<file path="src/rtl/lane_density_estimator.sv">
// Per-approach vehicle density estimator: synchronise, debounce and edge-detect four
// detector inputs, count vehicles over a fixed window, publish saturated 4-bit densities.
module lane_density_estimator #(
  parameter int         WINDOW_CYCLES = 128,
  parameter int         DEBOUNCE      = 3,
  parameter int         SHIFT         = 0,
  parameter int         SMOOTH        = 0,
  parameter logic [3:0] INIT_DENSITY  = 4'd8
) (
  input  logic       clk,
  input  logic       rst_a,
  input  logic       en,
  input  logic       veh_n,
  input  logic       veh_s,
  input  logic       veh_e,
  input  logic       veh_w,
  output logic [3:0] density_n,
  output logic [3:0] density_s,
  output logic [3:0] density_e,
  output logic [3:0] density_w,
  output logic       density_valid
);

  localparam logic [3:0]  DEB_LAST = 4'(DEBOUNCE - 1);
  localparam logic [15:0] WIN_LAST = 16'(WINDOW_CYCLES - 1);

  function automatic logic [7:0] sat_inc(input logic [7:0] cnt);
    return (cnt == 8'd255) ? cnt : cnt + 8'd1;
  endfunction

  function automatic logic [3:0] sat_scale(input logic [7:0] cnt);
    logic [7:0] sh;
    sh = cnt >> SHIFT;
    return (sh > 8'd15) ? 4'd15 : sh[3:0];
  endfunction

  // Round-half-up average; the 5-bit sum keeps 15+15+1 without overflow.
  function automatic logic [3:0] smooth_avg(input logic [3:0] prev, input logic [3:0] nxt);
    logic [4:0] sum;
    sum = {1'b0, prev} + {1'b0, nxt} + 5'd1;
    return sum[4:1];
  endfunction

  logic [3:0]  veh_raw;
  logic [3:0]  sync_p0;
  logic [3:0]  sync_p1;
  logic [3:0]  deb_p2;
  logic [3:0]  deb_d_p3;
  logic [3:0]  deb_cnt [4];
  logic [7:0]  veh_cnt [4];
  logic [3:0]  density [4];
  logic [15:0] win_cnt;
  logic [3:0]  veh_evt;
  logic        terminal;
  logic [7:0]  eff_cnt [4];
  logic [3:0]  dens_next [4];

  assign veh_raw  = {veh_w, veh_e, veh_s, veh_n};
  assign veh_evt  = deb_p2 & ~deb_d_p3;
  assign terminal = en && (win_cnt == WIN_LAST);

  // Terminal-edge view: an event on the terminal edge still belongs to this window.
  always_comb begin
    for (int i = 0; i < 4; i++) begin
      eff_cnt[i]   = veh_evt[i] ? sat_inc(veh_cnt[i]) : veh_cnt[i];
      dens_next[i] = (SMOOTH != 0) ? smooth_avg(density[i], sat_scale(eff_cnt[i]))
                                   : sat_scale(eff_cnt[i]);
    end
  end

  always_ff @(posedge clk) begin
    if (rst_a) begin
      sync_p0       <= '0;
      sync_p1       <= '0;
      deb_p2        <= '0;
      deb_d_p3      <= '0;
      win_cnt       <= '0;
      density_valid <= 1'b0;
      for (int i = 0; i < 4; i++) begin
        deb_cnt[i] <= '0;
        veh_cnt[i] <= '0;
        density[i] <= INIT_DENSITY;
      end
    end else begin
      // p0/p1: two-flop synchroniser; p2: debounced level; p3: edge-detect delay
      sync_p0       <= veh_raw;
      sync_p1       <= sync_p0;
      deb_d_p3      <= deb_p2;
      density_valid <= terminal;
      for (int i = 0; i < 4; i++) begin
        if (sync_p1[i] == deb_p2[i]) begin
          deb_cnt[i] <= '0;
        end else if (deb_cnt[i] == DEB_LAST) begin
          deb_p2[i]  <= sync_p1[i];
          deb_cnt[i] <= '0;
        end else begin
          deb_cnt[i] <= deb_cnt[i] + 4'd1;
        end
      end
      if (en) begin
        if (terminal) begin
          win_cnt <= '0;
          for (int i = 0; i < 4; i++) begin
            veh_cnt[i] <= '0;
            density[i] <= dens_next[i];
          end
        end else begin
          win_cnt <= win_cnt + 16'd1;
          for (int i = 0; i < 4; i++) begin
            if (veh_evt[i]) veh_cnt[i] <= sat_inc(veh_cnt[i]);
          end
        end
      end
    end
  end

  assign density_n = density[0];
  assign density_s = density[1];
  assign density_e = density[2];
  assign density_w = density[3];

endmodule

</file>
<file path="config.mk">
export PLATFORM = asap7
export DESIGN_NAME = lane_density_estimator
export DESIGN_NICKNAME = d
export VERILOG_FILES = /design/src/rtl/lane_density_estimator.sv
export SDC_FILE = /design/constraint.sdc
export NUM_CORES = 1
export LEC_CHECK = 0
export BUFFER_PORTS_ARGS = -buffer_cell BUFx2_ASAP7_75t_R
export CORE_UTILIZATION = 55
export CORNER = TC
export DETAILED_ROUTE_END_ITERATION = 12
export MAX_ROUTING_LAYER = M5
export PLACE_DENSITY = 0.78
export SETUP_SLACK_MARGIN = 10.0
export SKIP_LAST_GASP = 1
export SLEW_MARGIN = 20
export SYNTH_ARGS = -nofsm -noshare
export SYNTH_HDL_FRONTEND = slang
export SYNTH_SLANG_ARGS = --single-unit
</file>
<file path="constraint.sdc">
# times in ps, capacitances in fF
create_clock -name clk -period 312 [get_ports clk]
set_input_delay 46.8 -clock clk [delete_from_list [all_inputs] [get_ports clk]]
set_output_delay 46.8 -clock clk [all_outputs]
set_load 5 [all_outputs]
</file>
==> results of run 1 <==
-- repair_timing --
item,4_1_cts,5_1_grt
pin swaps,1,3
setup endpoints to repair,2,5
endpoints found under the hold margin,4,0
hold buffers,4,0
gates resized for setup,0,1
-- kinds of logic (layout without fill, tap and decap cells) --
group	count (synthesis)	count (layout)	synth area share
AO/OA/AOI/OAI	101	101	0.1711
XOR/XNOR	31	31	0.07588
buffers and inverters	82	131	0.06475
flip-flops	97	97	0.4317
AND/OR/NAND/NOR	183	183	0.2566
-- registers in the layout, summed over array words and instances (netlist names) --
signal and cells:
deb_p2 4, deb_d_p3 4, density_valid 1, deb_cnt 16, sync_p0 4, sync_p1 4
density 16, veh_cnt 32, win_cnt 16
-- layer usage --
layer / wire (um) / GRT usage
M7: 0 / -
M6: 0 / -
M5: 21 / 0.02683
M4: 65 / 0.02165
M3: 502 / 0.1552
M2: 412 / 0.1738
-- cell usage after synthesis, types with 2 or more instances --
library cell	n	area, um2
INVx1_ASAP7_75t_R	62	2.712
OA211x2_ASAP7_75t_R	12	1.400
AOI21x1_ASAP7_75t_R	16	1.866
OR5x1_ASAP7_75t_R	3	0.3499
INVx2_ASAP7_75t_R	2	0.1166
AND2x4_ASAP7_75t_R	2	0.2916
OR3x1_ASAP7_75t_R	26	2.274
AO32x1_ASAP7_75t_R	6	0.6998
DFFHQNx1_ASAP7_75t_R	97	28.29
OR4x1_ASAP7_75t_R	29	2.960
OR2x2_ASAP7_75t_R	7	0.6124
AO21x1_ASAP7_75t_R	22	1.925
BUFx2_ASAP7_75t_R	11	0.8019
AO22x1_ASAP7_75t_R	2	0.2624
OAI22x1_ASAP7_75t_R	5	0.7290
XOR2x2_ASAP7_75t_R	20	3.208
AND2x2_ASAP7_75t_R	34	2.974
BUFx3_ASAP7_75t_R	7	0.6124
OAI21x1_ASAP7_75t_R	22	2.566
NOR2x1_ASAP7_75t_R	22	1.925
NAND2x1_ASAP7_75t_R	20	1.750
XNOR2x2_ASAP7_75t_R	11	1.764
OA21x2_ASAP7_75t_R	13	1.327
AND4x1_ASAP7_75t_R	7	0.7144
AND3x1_ASAP7_75t_R	32	2.799
-- how the worst max path moves through the flow --
stage / start / cells past startpoint / endpoint
global placement: win_cnt[3]$_SDFFE_PP0P_ / 6 / win_cnt[12]$_SDFFE_PP0P_
detailed placement: win_cnt[3]$_SDFFE_PP0P_ / 6 / win_cnt[12]$_SDFFE_PP0P_
global route: win_cnt[6]$_SDFFE_PP0P_ / 6 / win_cnt[13]$_SDFFE_PP0P_
floorplan: win_cnt[3]$_SDFFE_PP0P_ / 6 / win_cnt[13]$_SDFFE_PP0P_
finish: win_cnt[6]$_SDFFE_PP0P_ / 6 / win_cnt[13]$_SDFFE_PP0P_
CTS: win_cnt[3]$_SDFFE_PP0P_ / 6 / win_cnt[13]$_SDFFE_PP0P_
-- per-stage QoR --
stage / TNS, ps / worst slack, ps / hold WS, ps
final: 0 / 14.20 / 11.69
after global routing: 0 / 7.871 / 6.592
after CTS: 0 / 11.98 / 9.799
after detailed placement: 0 / 7.620 / 49.35
after global placement: 0 / 15.98 / 49.31
after floorplan: -5.801 / -3.346 / 48.86
-- area by class of cell --
| type | instances | share of cell area |
|---|---|---|
| Clock buffer | 16 | 0.03600 |
| Sequential cell | 97 | 0.3858 |
| Inverter | 64 | 0.03918 |
| Timing Repair Buffer | 51 | 0.05708 |
| Multi-Input combinational cell | 315 | 0.4501 |
| Tap cell | 80 | 0.03182 |
-- power breakdown --
part	total, W	internal, W	switching, W
clock	0.000288	0.000167	0.000121
sequential	0.000372	0.000369	0.00000286
combinational	0.0000263	0.0000115	0.0000148
total	0.000686	0.000547	0.000139
-- worst min-delay path: stages --
cell	delay [ps]
BUFx2_ASAP7_75t_R	15
BUFx2_ASAP7_75t_R	17
AND2x2_ASAP7_75t_R	17
-- cells in the final DEF, fill, tap and decap left out, types with 13 or more instances in the layout --
master | netlist | routed
AND2x2_ASAP7_75t_R | 34 | 34
AND3x1_ASAP7_75t_R | 32 | 32
AO21x1_ASAP7_75t_R | 22 | 22
AOI21x1_ASAP7_75t_R | 16 | 16
BUFx2_ASAP7_75t_R | 11 | 27
BUFx3_ASAP7_75t_R | 7 | 22
DFFHQNx1_ASAP7_75t_R | 97 | 97
INVx1_ASAP7_75t_R | 62 | 62
NAND2x1_ASAP7_75t_R | 20 | 20
NOR2x1_ASAP7_75t_R | 22 | 22
OA21x2_ASAP7_75t_R | 13 | 13
OAI21x1_ASAP7_75t_R | 22 | 22
OR3x1_ASAP7_75t_R | 26 | 26
OR4x1_ASAP7_75t_R | 29 | 29
XOR2x2_ASAP7_75t_R | 20 | 20
==> tab_implementation.tex, run 1 <==
\begin{tabular}{lr}
\hline
Metric & Value \\
\hline
\multicolumn{2}{l}{\textbf{STA}} \\
\quad Final critical delay including setup and external delays & 297.8 ps \\
\quad Slew at the pin with the worst max-slew slack & 68.67 ps \\
\quad Setup-violating endpoint count in the final report & 0 \\
\quad Share of the clock period used by the worst path & 0.9545 \\
\quad Final setup skew & 5.113 ps \\
\quad Number of hold-slack violations in the final timing report & 0 \\
\quad Worst slew margin relative to its limit & 0.7854 \\
\quad Maximum clock rate & 3358 MHz \\
\quad Setup repair after global routing missed its margin & yes \\
\quad Final max-slew violation count & 0 \\
\multicolumn{2}{l}{\textbf{Die}} \\
\quad Number of ports placed on the die boundary & 24 \\
\quad Initial core utilization & 0.5590 \\
\quad Rows & 40 \\
\quad Die outline width & 12.91 um \\
\quad Total Die Area & 166.8 um2 \\
\quad Placeable Area & 117.2 um2 \\
\quad Chip height & 12.91 um \\
\multicolumn{2}{l}{\textbf{Route}} \\
\quad Number of remaining DRC errors & 0 \\
\quad Detailed Route Iter0 Violations & 103 \\
\quad Routed wire length & 1.002 mm \\
\quad Initial DRT Pass Iterations & 4 \\
\quad Remaining antenna violation count & 0 \\
\quad Count of vias placed by the detailed router & 4196 \\
\quad Via density per instance & 6.735 \\
\quad Wire length per cell & 1.608 um \\
\multicolumn{2}{l}{\textbf{Clock tree}} \\
\quad Cell at the root of the clock tree & BUFx4\_ASAP7\_75t\_R \\
\quad Total CTS buffers & 9 \\
\quad Sink count of the clock tree & 97 \\
\quad Clock insertion delay at the later pin of the skew report & 67 ps \\
\quad CTS Buffer Depth & 2 \\
\quad Clock slew at reported path FFs & 28 ps \\
\quad TritonCTS clock tree & built \\
\quad Post-CTS Setup Bufs & 0 \\
\quad CTS H-tree depth & 3 \\
\multicolumn{2}{l}{\textbf{Worst hold path}} \\
\quad Hold Path Depth & 3 \\
\quad Class of the worst hold path & input port to register \\
\quad End point of the most critical hold path & sync\_p0[3]\$\_SDFF\_PP0\_ \\
\quad Startpoint of the worst hold path & veh\_w \\
\multicolumn{2}{l}{\textbf{Yosys}} \\
\quad Synthesis Warnings & 1 \\
\quad Synth Net Count & 501 \\
\quad Cell Area, Synth & 65.52 um2 \\
\quad Count of state elements after synthesis & 97 \\
\quad Mean instance size in the synthesized netlist & 0.1326 um2 \\
\quad Sequential share of the synthesized area & 0.4317 \\
\quad Count of different cell masters after synthesis & 29 \\
\quad Number of cells produced by synthesis & 494 \\
\quad Dominant synthesized flop cell & DFFHQNx1\_ASAP7\_75t\_R \\
\quad Synth async-reset ratio & 0 \\
\multicolumn{2}{l}{\textbf{Final layout}} \\
\quad FF+latch area & 28.29 um2 \\
\quad Multi-input combinational cell area & 32.99 um2 \\
\quad Count of fill cells added during filler insertion & 576 \\
\quad Total non-filler cell area in the finished layout & 73.31 um2 \\
\quad Util after Layout & 0.6254 \\
\quad Proportion of layout cells with a drive suffix above 1 & 0.3131 \\
\quad Layout net count & 545 \\
\quad Non-filler instance count after layout & 623 \\
\quad Layout Area Growth over Synthesis & 11.88\% \\
\quad Count of antenna diodes in the layout & 0 \\
\multicolumn{2}{l}{\textbf{Setup path}} \\
\quad Cell Chain, Critical Path & OR4x1 -> OR4x1 -> OR4x1 -> OR4x1 -> XOR2x2 -> AND2x4 \\
\quad Cell type of the slowest stage on the worst timing path & DFFHQNx1\_ASAP7\_75t\_R \\
\quad Required time reported for the critical path endpoint & 368 ps \\
\quad Worst R2R Start & win\_cnt[6]\$\_SDFFE\_PP0P\_ \\
\quad FF-to-FF path depth & 6 \\
\quad Critical Path Most Common Cell & OR4x1\_ASAP7\_75t\_R \\
\quad CP top delay family & simple AND/OR/NAND/NOR gates \\
\quad Kind of critical path & register to register \\
\quad Critical path peak fanout & 5 \\
\quad Critical Path Start Type & register \\
\quad Worst Setup End Kind & register \\
\quad Highest cell delay on the worst timing path & 57 ps \\
\quad Arrival @ worst endpoint & 354 ps \\
\quad R2R Setup Slk & 14 ps \\
\quad Critical register-to-register path endpoint & win\_cnt[13]\$\_SDFFE\_PP0P\_ \\
\quad Count of buffer and inverter cells on the critical path & 0 \\
\multicolumn{2}{l}{\textbf{Global route}} \\
\quad Leftover overflow at the end of global routing & 0 \\
\quad Largest net degree at the start of global routing & 36 \\
\quad Number of global-route vias before repair & 3990 \\
\quad Overall Global Routing Usage & 0.1007 \\
\quad First-pass GRT wire length & 1.699 mm \\
\multicolumn{2}{l}{\textbf{Place}} \\
\quad Post-placement cell count & 603 \\
\quad Routability-driven placement congestion ratio & 0.5823 \\
\quad Post-detailed-placement cell area & 70.36 um2 \\
\quad IO Port Bufs & 23 \\
\quad DPL Wire Length & 729.5 um \\
\multicolumn{2}{l}{\textbf{Pwr}} \\
\quad Maximum ir drop on the vdd rail & 5.358 mV \\
\quad Leak & 72.87 nW \\
\quad Total power & 0.0006861 W \\
\quad Power per cell area & 9360 mW/mm2 \\
\multicolumn{2}{l}{\textbf{Run status}} \\
\quad Run status & complete, no violations \\
\multicolumn{2}{l}{\textbf{Job}} \\
\quad Max-cap violation count & 0 \\
\hline
\end{tabular}
No activity file was read; power rests on OpenSTA's default activity.
==> run 2, diff against run 1 <==
Settings changed: CTS_CLUSTER_DIAMETER from default to 40, RECOVER_POWER from default to 25.
==> run 2 against run 1 <==
  * Sequential power is essentially flat
  * Sequential share of layout area about the same
  * Clock skew about the same
  * Non-clock buffer count is the same
  * Highest routed layer unchanged
==> tab_implementation.tex, run 2 (synthesis gave the netlist of run 1 again) <==
\begin{tabular}{lr}
\hline
Metric & Value \\
\hline
\multicolumn{2}{l}{\textbf{Clock tree}} \\
\quad Cell at the root of the clock tree & BUFx4\_ASAP7\_75t\_R \\
\quad TritonCTS clock tree & built \\
\quad CTS H-tree depth & 3 \\
\quad Clock slew at reported path FFs & 28 ps \\
\quad CTS Buffer Depth & 2 \\
\quad Post-CTS Setup Bufs & 0 \\
\quad Sink count of the clock tree & 97 \\
\quad Total CTS buffers & 9 \\
\quad Clock insertion delay at the later pin of the skew report & 67 ps \\
\multicolumn{2}{l}{\textbf{Route}} \\
\quad Detailed Route Iter0 Violations & 93 \\
\quad Via density per instance & 6.730 \\
\quad Number of remaining DRC errors & 0 \\
\quad M4 Routed Length & 67 um \\
\quad Initial DRT Pass Iterations & 3 \\
\quad Wire length per cell & 1.608 um \\
\quad DR WL M3 & 500 um \\
\quad Count of vias placed by the detailed router & 4193 \\
\quad Routed wire length & 1.002 mm \\
\quad Remaining antenna violation count & 0 \\
\quad M2 wire length & 414 um \\
\multicolumn{2}{l}{\textbf{Run status}} \\
\quad Run status & complete, no violations \\
\multicolumn{2}{l}{\textbf{Global route}} \\
\quad Leftover overflow at the end of global routing & 0 \\
\quad Overall Global Routing Usage & 0.1007 \\
\quad Number of global-route vias before repair & 3990 \\
\quad First-pass GRT wire length & 1.699 mm \\
\quad Largest net degree at the start of global routing & 36 \\
\multicolumn{2}{l}{\textbf{Job}} \\
\quad Max-cap violation count & 0 \\
\multicolumn{2}{l}{\textbf{Pwr}} \\
\quad Clk network pwr share & 0.420 \\
\quad Maximum ir drop on the vdd rail & 5.365 mV \\
\quad Power share of the combinational group & 0.038 \\
\quad Switching share of power & 0.2021 \\
\quad Net switching power figure & 0.0001386 W \\
\quad Flop pwr share & 0.542 \\
\quad Cell internal pwr & 0.0005473 W \\
\quad Leak & 72.70 nW \\
\quad Power per cell area & 9364 mW/mm2 \\
\multicolumn{2}{l}{\textbf{Final layout}} \\
\quad Count of fill cells added during filler insertion & 579 \\
\quad Largest register FFs & 32 \\
\quad Layout net count & 545 \\
\quad Most frequent cells in the layout & 97 x DFFHQNx1\_ASAP7\_75t\_R, 62 x INVx1\_ASAP7\_75t\_R, 34 x AND2x2\_ASAP7\_75t\_R \\
\quad Proportion of layout cells with a drive suffix above 1 & 0.3131 \\
\quad Register bank with the most flops & veh\_cnt \\
\quad Layout Area Growth over Synthesis & 11.81\% \\
\quad Most frequent standard cell in the layout excluding fill and tap cells & DFFHQNx1\_ASAP7\_75t\_R \\
\quad Count of antenna diodes in the layout & 0 \\
\quad FF+latch area & 28.29 um2 \\
\quad Multi-input combinational cell area & 32.99 um2 \\
\multicolumn{2}{l}{\textbf{Place}} \\
\quad DPL Wire Length & 729.5 um \\
\quad Routability-driven placement congestion ratio & 0.5823 \\
\quad IO Port Bufs & 23 \\
\quad Worst slack after detailed placement & 7.620 ps \\
\multicolumn{2}{l}{\textbf{Setup path}} \\
\quad Critical Path Start Type & register \\
\quad Required time reported for the critical path endpoint & 368 ps \\
\quad Critical path peak fanout & 5 \\
\quad Worst Setup End Kind & register \\
\quad Arrival @ worst endpoint & 354 ps \\
\quad Kind of critical path & register to register \\
\quad R2R Setup Slk & 14 ps \\
\multicolumn{2}{l}{\textbf{Die}} \\
\quad Rows & 40 \\
\quad Total Die Area & 166.8 um2 \\
\quad Initial core utilization & 0.5590 \\
\quad Die outline width & 12.91 um \\
\quad Number of ports placed on the die boundary & 24 \\
\quad Placeable Area & 117.2 um2 \\
\quad Chip height & 12.91 um \\
\multicolumn{2}{l}{\textbf{STA}} \\
\quad Setup repair after global routing missed its margin & yes \\
\quad Worst slew margin relative to its limit & 0.7045 \\
\quad Slew at the pin with the worst max-slew slack & 94.55 ps \\
\quad Final critical delay including setup and external delays & 298.1 ps \\
\quad Final setup skew & 5.089 ps \\
\quad Maximum clock rate & 3355 MHz \\
\quad Share of the clock period used by the worst path & 0.9553 \\
\quad Number of hold-slack violations in the final timing report & 0 \\
\quad Final critical-path setup slack & 13.93 ps \\
\quad Final max-slew violation count & 0 \\
\quad Worst slack on hold paths & 11.83 ps \\
\quad Setup-violating endpoint count in the final report & 0 \\
\multicolumn{2}{l}{\textbf{Worst hold path}} \\
\quad Class of the worst hold path & input port to register \\
\hline
\end{tabular}
## run 2: critical path, stage by stage (launching register included)
cell	delay [ps]
DFFHQNx1_ASAP7_75t_R	57
OR4x1_ASAP7_75t_R	40
OR4x1_ASAP7_75t_R	50
OR4x1_ASAP7_75t_R	48
OR4x1_ASAP7_75t_R	40
XOR2x2_ASAP7_75t_R	35
AND2x4_ASAP7_75t_R	18
## run 2: repair_timing
action / CTS / global route
hold buffers: 4 / 0
resized for setup: 0 / 1
hold endpoints to repair: 4 / 0
setup endpoints to repair: 2 / 5
pin swaps: 1 / 3
## run 2: metrics by stage
step,util,instance area (um2),instances,setup TNS (ps),power [W]
2_1_floorplan,-,65.55,494,-5.801,0.0004090
3_3_place_gp,0.6002,70.36,603,0,0.0004130
6_report,0.6250,73.26,623,0,0.0006860
4_1_cts,0.6252,73.29,623,0,0.0006895
3_5_place_dp,0.6002,70.36,603,0,0.0004133
5_1_grt,0.6250,73.26,623,0,0.0007007
## run 2: power by group through the flow
stage | clock network [W] | logic, W | registers, W
final | 0.000288 | 0.0000262 | 0.000372
after global routing | 0.000301 | 0.0000276 | 0.000372
after CTS | 0.000291 | 0.0000265 | 0.000372
after detailed placement | 0 | 0.0000256 | 0.000388
after global placement | 0 | 0.0000255 | 0.000388
after floorplan | 0 | 0.0000216 | 0.000387
## run 2: final cells by class
class                           count  share of cell area
Timing Repair Buffer               51             0.05652
Multi-Input combinational cell    315              0.4503
Tap cell                           80             0.03184
Clock buffer                       16             0.03602
Inverter                           64             0.03920
Sequential cell                    97              0.3861
## run 2: worst paths after layout
path	start	endpoint	depth (start not counted)
worst max-delay path	win_cnt[6]$_SDFFE_PP0P_	win_cnt[13]$_SDFFE_PP0P_	6
worst min-delay path	veh_w	sync_p0[3]$_SDFF_PP0_	3
worst max register to register	win_cnt[6]$_SDFFE_PP0P_	win_cnt[13]$_SDFFE_PP0P_	6
worst min register to register	sync_p0[0]$_SDFF_PP0_	sync_p1[0]$_SDFF_PP0_	1
## run 2: layer usage
layer	part of all wire	GRT usage	vias to the layer above
M7	0	-	-
M4	0.067	0.02165	19
M2	0.41	0.1738	2259
M6	0	-	0
M3	0.50	0.1552	145
M1	-	-	1770
M5	0.020	0.02683	0
==> run 3, diff against run 2 <==
Settings changed: REMOVE_ABC_BUFFERS from default to 1, SETUP_SLACK_MARGIN 10.0 to 20.0, SKIP_CTS_REPAIR_TIMING from default to 1.
==> run 3 against run 2 <==
  * Global-route usage rose by 0.45 points
  * Clock skew rose by 0.26 ps
  * Clock power fell by 22%
  * Sequential share of layout area fell by 0.22 points
  * Critical path depth did not move
  * Critical path type unchanged
  * Highest routed layer unchanged
==> tab_implementation.tex, run 3 (synthesis gave the netlist of run 1 again) <==
\begin{tabular}{lr}
\hline
Metric & Value \\
\hline
\multicolumn{2}{l}{\textbf{Run status}} \\
\quad Run status & complete, no violations \\
\multicolumn{2}{l}{\textbf{Setup path}} \\
\quad Critical Path Start Type & register \\
\quad Critical path peak fanout & 4 \\
\quad Required time reported for the critical path endpoint & 367 ps \\
\quad Arrival @ worst endpoint & 355 ps \\
\quad FF-to-FF path depth & 6 \\
\quad Worst Setup End Kind & register \\
\quad Kind of critical path & register to register \\
\multicolumn{2}{l}{\textbf{Route}} \\
\quad Via density per instance & 6.669 \\
\quad Initial DRT Pass Iterations & 3 \\
\quad Number of remaining DRC errors & 0 \\
\quad Count of vias placed by the detailed router & 4248 \\
\quad Routed wire length & 1.030 mm \\
\quad Remaining antenna violation count & 0 \\
\quad Detailed Route Iter0 Violations & 69 \\
\quad Wire length per cell & 1.617 um \\
\quad Top routing layer in use & M5 \\
\quad M2 wire length & 409 um \\
\quad M4 Routed Length & 71 um \\
\quad DR WL M3 & 532 um \\
\multicolumn{2}{l}{\textbf{Die}} \\
\quad Initial core utilization & 0.5590 \\
\quad Chip height & 12.91 um \\
\quad Total Die Area & 166.8 um2 \\
\quad Rows & 40 \\
\quad Number of ports placed on the die boundary & 24 \\
\quad Die outline width & 12.91 um \\
\quad Placeable Area & 117.2 um2 \\
\multicolumn{2}{l}{\textbf{STA}} \\
\quad Number of hold-slack violations in the final timing report & 0 \\
\quad Slew at the pin with the worst max-slew slack & 95.96 ps \\
\quad Worst slew margin relative to its limit & 0.7001 \\
\quad Setup-violating endpoint count in the final report & 0 \\
\quad Maximum clock rate & 3331 MHz \\
\quad Total negative slack & 0 ps \\
\quad Final critical delay including setup and external delays & 300.2 ps \\
\quad Final max-slew violation count & 0 \\
\quad Share of the clock period used by the worst path & 0.9621 \\
\quad Final setup skew & 5.345 ps \\
\quad Setup repair after global routing missed its margin & yes \\
\multicolumn{2}{l}{\textbf{Clock tree}} \\
\quad CTS Buffer Depth & 2 \\
\quad CTS H-tree depth & 3 \\
\quad TritonCTS clock tree & built \\
\quad Clock slew at reported path FFs & 30 ps \\
\quad Total CTS buffers & 9 \\
\quad Sink count of the clock tree & 97 \\
\quad Cell at the root of the clock tree & BUFx4\_ASAP7\_75t\_R \\
\quad Clock insertion delay at the later pin of the skew report & 68 ps \\
\multicolumn{2}{l}{\textbf{Final layout}} \\
\quad Proportion of layout cells with a drive suffix above 1 & 0.3321 \\
\quad Layout Area Growth over Synthesis & 12.53\% \\
\quad Layout net count & 559 \\
\quad Util after Layout & 0.6290 \\
\quad Count of antenna diodes in the layout & 0 \\
\quad Non-filler instance count after layout & 637 \\
\quad Most frequent cells in the layout & 96 x DFFHQNx1\_ASAP7\_75t\_R, 62 x INVx1\_ASAP7\_75t\_R, 34 x AND2x2\_ASAP7\_75t\_R \\
\quad Count of fill cells added during filler insertion & 564 \\
\quad Register bank with the most flops & veh\_cnt \\
\quad Largest register FFs & 32 \\
\quad Total non-filler cell area in the finished layout & 73.73 um2 \\
\quad Most frequent standard cell in the layout excluding fill and tap cells & DFFHQNx1\_ASAP7\_75t\_R \\
\multicolumn{2}{l}{\textbf{Place}} \\
\quad Routability-driven placement congestion ratio & 0.5587 \\
\quad DPL Wire Length & 764.3 um \\
\quad Post-placement cell count & 608 \\
\quad Post-detailed-placement cell area & 70.71 um2 \\
\quad IO Port Bufs & 23 \\
\multicolumn{2}{l}{\textbf{Pwr}} \\
\quad Leak & 73.91 nW \\
\quad Maximum ir drop on the vdd rail & 5.987 mV \\
\quad Power per cell area & 8444 mW/mm2 \\
\multicolumn{2}{l}{\textbf{Global route}} \\
\quad Overall Global Routing Usage & 0.1051 \\
\quad Number of global-route vias before repair & 4027 \\
\quad Largest net degree at the start of global routing & 36 \\
\quad Leftover overflow at the end of global routing & 0 \\
\quad First-pass GRT wire length & 1.769 mm \\
\multicolumn{2}{l}{\textbf{Worst hold path}} \\
\quad Hold Path Depth & 3 \\
\quad Class of the worst hold path & input port to register \\
\multicolumn{2}{l}{\textbf{Job}} \\
\quad Max-cap violation count & 0 \\
\hline
\end{tabular}
-- run 3: path summary, 6_finish.rpt --
kind,start,to,slack (ps)
worst max-delay path,win_cnt[5]$_SDFFE_PP0P_,win_cnt[13]$_SDFFE_PP0P_,12
worst min-delay path,veh_e,sync_p0[2]$_SDFF_PP0_,11
worst max register to register,win_cnt[5]$_SDFFE_PP0P_,win_cnt[13]$_SDFFE_PP0P_,12
worst min register to register,sync_p0[0]$_SDFF_PP0_,sync_p1[0]$_SDFF_PP0_,49
-- run 3: where the power goes --
group / switching [W] / total [W] / leakage [nW] / internal, W
Combinational: 0.0000150 / 0.0000276 / 50.2 / 0.0000125
Clock: 0.000128 / 0.000224 / 2.37 / 0.0000954
Sequential: 0.00000279 / 0.000371 / 21.3 / 0.000369
Total: 0.000146 / 0.000623 / 73.9 / 0.000476
-- run 3: layout make-up --
type	count	area, um2	area share
timing repair buffer	65	5.365	0.07277
tap	80	2.333	0.03164
inverter	64	2.843	0.03856
sequential	97	28.30	0.3838
clock inverter	5	0.4374	0.005932
clock buffer	11	1.429	0.01938
multi-input combinational	315	33.02	0.4479
-- run 3: worst max-delay path, cell delays in order (launching register included) --
cell and delay (ps):
DFFHQNx1_ASAP7_75t_R 58, OR4x1_ASAP7_75t_R 41, OR4x1_ASAP7_75t_R 49, OR4x1_ASAP7_75t_R 45, OR4x1_ASAP7_75t_R 40, XOR2x2_ASAP7_75t_R 36
AND2x4_ASAP7_75t_R 18
-- run 3: per-layer routing --
| layer | track usage | vias up |
|---|---|---|
| M6 | - | 0 |
| M1 | - | 1798 |
| M2 | 0.1739 | 2284 |
| M3 | 0.1703 | 144 |
| M7 | - | - |
| M5 | 0.01814 | 0 |
| M4 | 0.02958 | 22 |
-- run 3: stage by stage --
step / worst slack (ps) / hold WS, ps / power (W)
global route: 7.561 / 5.750 / 0.0006375
floorplan: -32.94 / 42.30 / 0.0004049
finish: 11.82 / 10.75 / 0.0006226
global placement: 8.410 / 49.30 / 0.0004131
CTS: -1.906 / -8.045 / 0.0006237
detailed placement: 2.236 / 49.30 / 0.0004134
